### config.mk
export PLATFORM = asap7
export DESIGN_NAME = reduce_tree_pipe
export DESIGN_NICKNAME = d
export VERILOG_FILES = /design/src/rtl/reduce_tree_pipe.sv
export SDC_FILE = /design/constraint.sdc
export NUM_CORES = 1
export LEC_CHECK = 0
export BUFFER_PORTS_ARGS = -buffer_cell BUFx4_ASAP7_75t_R
export CORE_UTILIZATION = 40
export CORNER = BC
export CTS_BUF_LIST = BUFx2_ASAP7_75t_R BUFx4_ASAP7_75t_R BUFx8_ASAP7_75t_R
export DETAILED_ROUTE_END_ITERATION = 10
export GPL_TIMING_DRIVEN = 0
export PLACE_DENSITY = 0.66
export SLEW_MARGIN = 0
export SYNTH_ARGS = -nofsm -noshare
export SYNTH_HDL_FRONTEND = slang
export SYNTH_SLANG_ARGS = --single-unit
### constraint.sdc
# times in ps, capacitances in fF
create_clock -name clk -period 305 [get_ports clk]
set_input_delay 61 -clock clk [delete_from_list [all_inputs] [get_ports clk]]
set_output_delay 61 -clock clk [all_outputs]
set_load 0.5 [all_outputs]
### src/rtl/reduce_tree_pipe.sv
// Pipelined AND/OR/NOR/NAND reduction tree with a register after every level and valid/ready flow.
// Optional parallel XOR (parity) tree enabled by defining REDUCE_PARITY_EN.
module reduce_tree_pipe #(
  parameter int unsigned WIDTH  = 64,
  parameter int unsigned FAN_IN = 4
) (
  input  logic             clk,
  input  logic             reset,
  input  logic             in_valid,
  output logic             in_ready,
  input  logic [WIDTH-1:0] in_data,
  input  logic [1:0]       in_op,
  input  logic [3:0]       in_tag,
  output logic             out_valid,
  input  logic             out_ready,
  output logic             out_result,
  output logic [3:0]       out_tag
`ifdef REDUCE_PARITY_EN
  ,
  output logic             out_parity
`endif
);

  // Number of partial results entering level lvl (level 0 sees the raw word).
  function automatic int unsigned nodes_in(int unsigned lvl);
    int unsigned n;
    n = WIDTH;
    for (int unsigned i = 0; i < lvl; i++) n = (n + FAN_IN - 1) / FAN_IN;
    return n;
  endfunction

  function automatic int unsigned calc_levels();
    int unsigned n;
    int unsigned l;
    n = WIDTH;
    l = 0;
    for (int i = 0; i < 64; i++) begin
      if (n > 1) begin
        n = (n + FAN_IN - 1) / FAN_IN;
        l++;
      end
    end
    return l;
  endfunction

  localparam int unsigned LEVELS = calc_levels();

  for (genvar k = 0; k < LEVELS; k++) begin : g_lvl
    localparam int unsigned NI = nodes_in(k);
    localparam int unsigned NO = nodes_in(k + 1);
    localparam int unsigned NP = NO * FAN_IN;

    logic [NI-1:0] src;
    logic [1:0]    op_in;
    logic [3:0]    tag_in;
    logic          valid_in;
    logic          rdy;
    logic          rdy_next;
    logic          is_and;
    logic [NP-1:0] pad;
    logic [NO-1:0] node;
    logic [NO-1:0] part_d, part_q;
    logic [3:0]    tag_d, tag_q;
    logic          valid_d, valid_q;

    if (k == 0) begin : g_first
      assign src      = in_data;
      assign op_in    = in_op;
      assign tag_in   = in_tag;
      assign valid_in = in_valid;
    end else begin : g_mid
      assign src      = g_lvl[k-1].part_q;
      assign op_in    = g_lvl[k-1].g_op.op_q;
      assign tag_in   = g_lvl[k-1].tag_q;
      assign valid_in = g_lvl[k-1].valid_q;
    end

    if (k == LEVELS - 1) begin : g_last
      assign rdy_next = out_ready;
    end else begin : g_next
      assign rdy_next = g_lvl[k+1].rdy;
    end

    assign rdy = !valid_q || rdy_next;

    // Short final group is padded with the identity of the base op so it never masks the result.
    always_comb begin
      is_and = (op_in == 2'b00) || (op_in == 2'b11);
      pad    = {NP{is_and}};
      for (int i = 0; i < NI; i++) pad[i] = src[i];
      node = '0;
      for (int j = 0; j < NO; j++) begin
        node[j] = is_and ? &pad[j*FAN_IN +: FAN_IN] : |pad[j*FAN_IN +: FAN_IN];
      end
      if (k == LEVELS - 1) node = node ^ {NO{op_in[1]}};
    end

    always_comb begin
      valid_d = valid_q;
      part_d  = part_q;
      tag_d   = tag_q;
      if (rdy) begin
        valid_d = valid_in;
        part_d  = node;
        tag_d   = tag_in;
      end
    end

    always_ff @(posedge clk or posedge reset) begin
      if (reset) begin
        valid_q <= 1'b0;
        part_q  <= '0;
        tag_q   <= '0;
      end else begin
        valid_q <= valid_d;
        part_q  <= part_d;
        tag_q   <= tag_d;
      end
    end

    // The last level has already applied the op, so it keeps no copy of it.
    if (k < LEVELS - 1) begin : g_op
      logic [1:0] op_d, op_q;

      always_comb begin
        op_d = op_q;
        if (rdy) op_d = op_in;
      end

      always_ff @(posedge clk or posedge reset) begin
        if (reset) op_q <= 2'b00;
        else       op_q <= op_d;
      end
    end

`ifdef REDUCE_PARITY_EN
    logic [NI-1:0] psrc;
    logic [NP-1:0] ppad;
    logic [NO-1:0] pnode;
    logic [NO-1:0] par_d, par_q;

    if (k == 0) begin : g_psrc_first
      assign psrc = in_data;
    end else begin : g_psrc_mid
      assign psrc = g_lvl[k-1].par_q;
    end

    always_comb begin
      ppad = '0;
      for (int i = 0; i < NI; i++) ppad[i] = psrc[i];
      pnode = '0;
      for (int j = 0; j < NO; j++) pnode[j] = ^ppad[j*FAN_IN +: FAN_IN];
      par_d = par_q;
      if (rdy) par_d = pnode;
    end

    always_ff @(posedge clk or posedge reset) begin
      if (reset) par_q <= '0;
      else       par_q <= par_d;
    end
`endif
  end

  assign in_ready   = g_lvl[0].rdy;
  assign out_valid  = g_lvl[LEVELS-1].valid_q;
  assign out_result = g_lvl[LEVELS-1].part_q[0];
  assign out_tag    = g_lvl[LEVELS-1].tag_q;
`ifdef REDUCE_PARITY_EN
  assign out_parity = g_lvl[LEVELS-1].par_q[0];
`endif

endmodule

==> Word level (Yosys, flattened, before mapping) <==
Index checks and enable logic that the tools add are counted.
{ "op_classes": {"n_bitwise": 1, "n_div": 0, "addsub": 0, "n_reduce_logical": 54, "shift": 0, "n_mul": 0, "n_mux": 21, "magnitude_cmp": 0, "eq_ne": 3} }
{ "ops": {"columns": ["op", "n"], "rows": [
  ["$reduce_and 4->1", 21],
  ["$reduce_or 4->1", 21],
  ["$mux 1", 21],
  ["$eq 2x2->1 const B", 3],
  ["$logic_not 2->1", 3],
  ["$logic_or 1x1->1", 6],
  ["$logic_not 1->1", 3],
  ["$xor 1x1->1", 1]
]} }
{ "word_totals": {"in_bits": 74, "latchBits": 0, "ramBits": 0, "elab_cells": 90, "rom_bits": 0, "reg_bits": 40, "mem_count": 0, "output_inout_bits": 7} }

==> Longest topological paths before layout <==
Gate-level depths: netlist of the first run.
{ "logic_depth": {"ltp_word": 4, "ltp_mapped": 6, "ltp_nobuf": 4} }

==> Worst setup path before layout of the first run <==
No wires, ideal clock.
{ "synth_path": {"path_kind": "input to output", "start": "input out_ready", "end": "output in_ready", "n_path_buf": 2, "required_ps": 244.0, "t_arrival_ps": 136.9, "path_stages": 4, "setup_slack_ps": 107.1, "cell_sequence": "OR3x1 > OR2x2 > BUFx12f > BUFx12f"} }
{ "synth_between": {"elab_chain_cells": 3} }
{ "synth_rtl": {"columns": ["element", "line_no", "source"], "rows": [
  ["from (decl)", "15", "input logic out_ready,"],
  ["$logic_or 1x1->1 (3 in a row)", "84", "assign rdy = !valid_q || rdy_next;"],
  ["to (decl)", "10", "output logic in_ready,"]
]} }
Every way passes these cells.

==> Worst setup path in the final report of the first run <==
{ "layout_path": {"start": "register g_lvl[2].valid_q (netlist: out_valid)", "end": "output in_ready"} }
{ "layout_between": {"elab_chain_cells": 4} }
{ "layout_rtl": {"columns": ["element", "line_no", "source"], "rows": [
  ["from (decl)", "64", "logic valid_d, valid_q;"],
  ["from (signal assigned)", "115", "valid_q <= valid_d;"],
  ["$logic_not 1->1", "84", null],
  ["$logic_or 1x1->1 (3 in a row)", "84", null]
]} }
Every way passes these cells.

==> results of run 1 <==
## routing by layer
metal / vias to the layer above / GRT usage [%] / share of wire, %
M1: 1003 / - / -
M7: - / 0 / 0
M2: 1230 / 13.0 / 36
M5: 0 / 2.63 / 5.1
M3: 131 / 12.4 / 45
M4: 38 / 4.60 / 13
M6: 0 / 0 / 0
## logic make-up after synthesis
group / share of synthesized area, %
compound gates: 24.3
xor+xnor: 0.974
buf+inv: 5.93
flops: 46.1
other cells: 0.133
simple gates: 22.6
## critical path: stages, from the launching register on
cell         delay (ps)
DFFASRHQNx1          54
OR3x1                31
OR2x2                23
BUFx12f              16
BUFx12f              17
BUFx4                19
## final cells by class
cell class	instances	area (um^2)	share of cell area, %
multi-input cells	167	15.8	34.8
plain buffers	10	1.56	3.44
tie cells	40	1.75	3.86
repair buffers	80	8.16	18.0
inverters	9	0.394	0.869
clock inverters	3	0.219	0.483
well taps	66	1.92	4.25
flip-flops and latches	40	15.2	33.5
clock buffers	5	0.365	0.805
## stage by stage
step           util (%)  cell area (um^2)  setup slack, ps  power, uW  hold WS [ps]
6_report           56.4              45.3             36.9        542          33.3
2_1_floorplan         -              34.6              107        389          35.6
5_1_grt            56.4              45.3             32.4        561          32.3
4_1_cts            56.4              45.3             39.8        545          33.7
3_5_place_dp       55.7              44.7             60.8        452          36.4
3_3_place_gp       55.7              44.7             61.2        450          36.4
## flip-flops by register name, indices dropped and copies added, names as in the netlist
| register | flops |
|---|---|
| g_lvl.part_q | 20 |
| g_lvl.tag_q | 8 |
| g_lvl.g_op.op_q | 4 |
| out_tag | 4 |
| g_lvl.valid_q | 2 |
| out_result | 1 |
| out_valid | 1 |
## cells in the final DEF, fill, tap and decap left out, types with 2 or more instances in the layout
cell type	instances
BUFx4	80
NAND2x1	9
OR3x1	22
AND3x1	21
BUFx12f	4
AO21x1	27
AO21x2	16
OA21x2	22
INVx1	9
OA211x2	6
DFFASRHQNx1	40
NOR2x1	24
TIEHIx1	40
AND2x2	6
OR2x2	2
BUFx2	10
AOI21x1	9
## synthesized netlist by cell type (2+ instances only)
master       count
OA21x2          22
AND2x2           6
AND3x1          21
INVx1            9
OR2x2            2
BUFx2            5
NOR2x1          24
BUFx12f          4
AO21x1          27
OR3x1           22
AO21x2          16
AOI21x1          9
DFFASRHQNx1     40
NAND2x1          9
OA211x2          6
## worst max-delay path by stage
stage / start / end
after floorplan: out_ready / in_ready
after global placement: out_ready / in_ready
after detailed placement: out_ready / in_ready
after CTS: out_valid / in_ready
after global routing: out_valid / in_ready
final: out_valid / in_ready
## power breakdown
group	total (uW)	switching (uW)	leakage, uW	internal, uW
logic	199	75.2	0.0189	123
registers	247	30.8	0.00474	216
clock network	96.6	69.1	0.000364	27.5
total	542	175	0.0240	367
==> results.tsv, run 1 <==
stage	metric	value	unit
logic_synthesis	Synth top area share	46.1	%
cells_and_area	fin cells	420	
detailed_routing	initial drt markers	37	
detailed_routing	Antenna Nets Post-Route	0	
detailed_routing	DR WL M3	283	um
place	Port Buffer Count	80	
detailed_routing	final WL	626	um
detailed_routing	M4 WL	81	um
worst_hold_path	worst hold stages	1	
detailed_routing	DR DRC count	0	
worst_setup_path	CP Data Required Time	244	ps
clock_network	hold buffers post-CTS	0	
global_route	All-Layer GR Usage	6.59	%
die	num rows	33	
die	Die Ht	11.1	um
outcome	run status	complete, no violations	
sta	Final Hold Viols	0	
clock_network	Setup Buffers After CTS	0	
logic_synthesis	sequential fraction of the synthesis area	46.1	%
clock_network	clock root buffer master	BUFx2	
run	max cap viols	0	
sta	fmax	3730	MHz
clock_network	CTS sink cnt	40	
worst_setup_path	crit-path max FO	10	
die	initial core utilization	41.0	%
worst_setup_path	Setup crit end kind	output port	
worst_setup_path	R2R setup slack	127	ps
cells_and_area	NumNets Final	427	
pwr	Power Density	12000	nW/um^2
clock_network	worst-skew pair later-pin latency	40	ps
logic_synthesis	Yosys reg bits	40	
worst_hold_path	Hold Path End	g_lvl[1].valid_q	
sta	Final Cycle Share	87.9	%
logic_synthesis	Ys Warns	1	
clock_network	Clock transition at path regs	29	ps
worst_hold_path	Hold/Removal Path Class	flip-flop to flip-flop	
place	GP Congestion	0.525	
sta	RSZ-0062 raised after global routing	no	
logic_synthesis	top cells by area, synth	DFFASRHQNx1 (46%), AO21x1 (7.2%), OA21x2 (6.8%), NOR2x1 (6.4%), OR3x1 (5.8%)	
sta	clock period minus worst slack	268	ps
sta	Slew Viols, Final	0	
place	DP Wirelength	509	um
logic_synthesis	top_reg_cell synth	DFFASRHQNx1	
global_route	grt ovf	0	
clock_network	CTS Buf Count	5	
detailed_routing	wire length on M2	228	um
global_route	vias in the first global route	2497	
cells_and_area	ANT cells	0	
sta	Worst Max-Slew Pin Slew	247	ps
logic_synthesis	post-synth top area cell	DFFASRHQNx1	
cells_and_area	area delta synth->final	37.6	%
pwr	total leakage power	0.0240	uW
global_route	pin count of the biggest net entering global routing	41	
die	io pins	81	
sta	final setup vio count	0	
detailed_routing	vias	2402	
detailed_routing	wire per inst	1.49	um
worst_setup_path	Worst EP arrival	207	ps
worst_hold_path	HP Start	g_lvl[0].valid_q	
clock_network	Max Root-Sink Buffers	2	
global_route	wire length of the first global-routing pass	1060	um
worst_setup_path	crit start category	flip-flop	
logic_synthesis	mapped cell area	32.9	um^2
worst_setup_path	FF-to-FF path depth	6	
pwr	Max VDD drop	0.00303	V
detailed_routing	drt pass-1 iters	4	
cells_and_area	fill count	469	
place	Cells after DPL	412	
logic_synthesis	Post-Synthesis Cells	227	
sta	Rel. slew slack	22.8	%
clock_network	post-CTS sizing	0	
die	DIE WIDTH	11.1	um
logic_synthesis	Syn Area/Cell	0.145	um^2
cells_and_area	share of layout cells above drive strength 1	42.9	%
detailed_routing	via density per instance	5.72	
sta	Fin Setup TNS	0	ps
clock_network	CTS tree	built	
logic_synthesis	Post-synth ARST share	100	%
worst_setup_path	reg-to-reg startpoint	out_valid	
worst_setup_path	Crit Reg-Reg Endpoint	g_lvl[0].part_q[15]	
logic_synthesis	Cell variety after synth	20	
clock_network	H-tree levels	2	
worst_setup_path	critical path class	flip-flop to output port	
die	die outline area	123	um^2
sta	Clock Skews	3.90	ps
die	core area	80.4	um^2
Note: power is estimated with default switching activity, not from simulation.
==> inputs of run 2 (changes only) <==
--- a/config.mk
+++ b/config.mk
@@ -6,12 +6,12 @@
 export NUM_CORES = 1
 export LEC_CHECK = 0
 export BUFFER_PORTS_ARGS = -buffer_cell BUFx4_ASAP7_75t_R
-export CORE_UTILIZATION = 40
+export CORE_UTILIZATION = 30
 export CORNER = BC
 export CTS_BUF_LIST = BUFx2_ASAP7_75t_R BUFx4_ASAP7_75t_R BUFx8_ASAP7_75t_R
 export DETAILED_ROUTE_END_ITERATION = 10
 export GPL_TIMING_DRIVEN = 0
-export PLACE_DENSITY = 0.66
+export REMOVE_ABC_BUFFERS = 1
 export SLEW_MARGIN = 0
 export SYNTH_ARGS = -nofsm -noshare
 export SYNTH_HDL_FRONTEND = slang
==> run 2 against run 1 <==
Against the previous run:
- hold slack got worse by 0.61 ps
- global-route usage decreased by 1.8 points
- clock power increased by 8%
- utilization decreased by 15 points
- clock skew increased by 0.86 ps
- non-clock buffer count decreased by 10
- sequential power about the same
- register-to-register slack got worse by 16 ps
- clock-buffer cell count unchanged
- largest cell class unchanged
- largest power group unchanged
==> results.tsv, run 2 (same netlist as run 1, synthesis figures left out) <==
stage	metric	value	unit	change
outcome	run status	complete, no violations		
detailed_routing	DR WL M3	253	um	-11%
worst_setup_path	slowest cell on the critical path	DFFASRHQNx1		
cells_and_area	NumNets Final	417		-2.3%
sta	final setup vio count	0		unchanged
sta	hold slack final	32.7	ps	-0.612 ps
cells_and_area	commonest non-fill, non-tap cells in the layout	BUFx4 (80), DFFASRHQNx1 (40), TIEHIx1 (40)		
cells_and_area	share of layout cells above drive strength 1	41.6	%	-1.4 points
die	initial core utilization	30.8	%	-10 points
cells_and_area	Final Cell Area	44.2	um^2	-2.4%
die	num rows	38		+15%
detailed_routing	initial drt markers	120		+220%
cells_and_area	final core occ	41.3	%	-15 points
clock_network	CTS Buf Count	5		unchanged
worst_setup_path	FF-to-FF path depth	4		-2
sta	RSZ-0062 raised after global routing	no		
sta	Clock Skews	4.76	ps	+0.862 ps
place	Port Buffer Count	80		unchanged
sta	Rel. slew slack	23.1	%	+0.30 points
worst_setup_path	WP buf/inv	1		-2
global_route	grt ovf	0		unchanged
detailed_routing	final WL	588	um	-6.1%
global_route	pin count of the biggest net entering global routing	47		+15%
place	GP Congestion	0.530		+0.97%
clock_network	worst-skew pair later-pin latency	42	ps	about the same
clock_network	hold buffers post-CTS	0		unchanged
worst_hold_path	worst hold stages	1		unchanged
clock_network	CTS tree	built		
clock_network	H-tree levels	2		unchanged
worst_setup_path	crit start category	flip-flop		
clock_network	clock root buffer master	BUFx2		
place	DP Area	43.4	um^2	-2.8%
cells_and_area	max reg flops	20		unchanged
global_route	All-Layer GR Usage	4.82	%	-1.8 points
clock_network	Setup Buffers After CTS	0		unchanged
detailed_routing	wire per inst	1.40	um	-6.1%
sta	clock period minus worst slack	290	ps	+22.0 ps
detailed_routing	vias	2408		+0.25%
cells_and_area	area delta synth->final	34.2	%	
worst_setup_path	CP Data Required Time	244	ps	about the same
worst_setup_path	slowest stage delay, CP	55	ps	about the same
sta	Final Hold Viols	0		unchanged
worst_setup_path	critical path class	flip-flop to output port		
die	DIE WIDTH	12.5	um	+13%
detailed_routing	M4 WL	64	um	-21%
worst_setup_path	stages on the worst setup path	3		-2
global_route	vias in the first global route	2479		-0.72%
cells_and_area	Top Registers	g_lvl.part_q (20), g_lvl.tag_q (8)		
detailed_routing	DR DRC count	0		unchanged
die	Die Ht	12.5	um	+13%
worst_setup_path	CP delay by family, top	simple AND/OR/NAND/NOR gates		
detailed_routing	Top Metal Used	M5		
clock_network	CTS sink cnt	40		unchanged
detailed_routing	via density per instance	5.73		+0.25%
sta	fmax	3450	MHz	-7.6%
sta	Fin Setup TNS	0	ps	unchanged
cells_and_area	fill count	602		+28%
worst_hold_path	Hold/Removal Path Class	flip-flop to flip-flop		
worst_setup_path	crit-path max FO	46		+36
detailed_routing	wire length on M2	208	um	-8.8%
sta	Slew Viols, Final	0		unchanged
clock_network	Clock transition at path regs	32	ps	+3 ps
clock_network	post-CTS sizing	2		+2
die	core area	107	um^2	+33%
worst_setup_path	critical path cell sequence	OR3x2 -> OR2x6 -> BUFx4		
place	DP Wirelength	453	um	-11%
worst_setup_path	Setup crit end kind	output port		
clock_network	Max Root-Sink Buffers	2		unchanged
global_route	wire length of the first global-routing pass	960	um	-9.0%
die	io pins	81		unchanged
detailed_routing	drt pass-1 iters	3		-1
pwr	total leakage power	0.0221	uW	-7.7%
worst_setup_path	Worst EP arrival	229	ps	+22 ps
detailed_routing	Antenna Nets Post-Route	0		unchanged
die	die outline area	156	um^2	+27%
sta	Worst Max-Slew Pin Slew	246	ps	-0.947 ps
cells_and_area	commonest non-fill, non-tap cell in the layout	BUFx4		
cells_and_area	ANT cells	0		unchanged
pwr	Max VDD drop	0.00262	V	-13%
run	max cap viols	0		unchanged
pwr	Power Density	12100	nW/um^2	+1.5%
cells_and_area	Largest Register	g_lvl.part_q		
sta	Final Cycle Share	95.1	%	+7.2 points
-- run 2: changes by cell type in the layout (fill, tap and decap cells not counted), sizes merged --
cell,before,now
BUF,95,85
-- run 2: layer usage --
metal  track usage, %  vias up
M2               8.81     1257
M1                  -      983
M3               8.85      113
M5               3.71        0
M6                  0        0
M4               2.67       55
M7                  0        -
-- run 2: stage by stage --
step | instances | power, uW | worst slack [ps]
floorplan | 256 | 377 | 71.8
global placement | 412 | 438 | -9.95
detailed placement | 412 | 440 | -10.4
CTS | 420 | 541 | 11.5
global route | 420 | 557 | 6.51
finish | 420 | 537 | 14.8
-- run 2: layout make-up --
cell class	instances	area, um^2	area share, %
Clock buffer	5	0.365	0.825
Clock inverter	3	0.277	0.627
Inverter	9	0.394	0.891
Multi-Input combinational cell	167	15.9	35.9
Sequential cell	40	15.2	34.3
Tap cell	76	2.22	5.01
Tie cell	40	1.75	3.96
Timing Repair Buffer	80	8.16	18.5
-- run 2: path summary, 6_finish.rpt --
| check | start | end | slack [ps] |
|---|---|---|---|
| setup / recovery | out_valid | in_ready | 15 |
| hold / removal | g_lvl[0].valid_q | g_lvl[1].valid_q | 33 |
| setup reg to reg | out_valid | g_lvl[0].part_q[8] | 110 |
| hold reg to reg | g_lvl[0].valid_q | g_lvl[1].valid_q | 33 |
| max in group asynchronous | reset | out_result | 182 |
| min in group asynchronous | reset | g_lvl[0].part_q[6] | 86 |
-- run 2: report_power, final --
group	internal, uW	total, uW	switching, uW
logic	114	186	72.2
registers	216	247	30.3
clock network	30.1	104	73.8
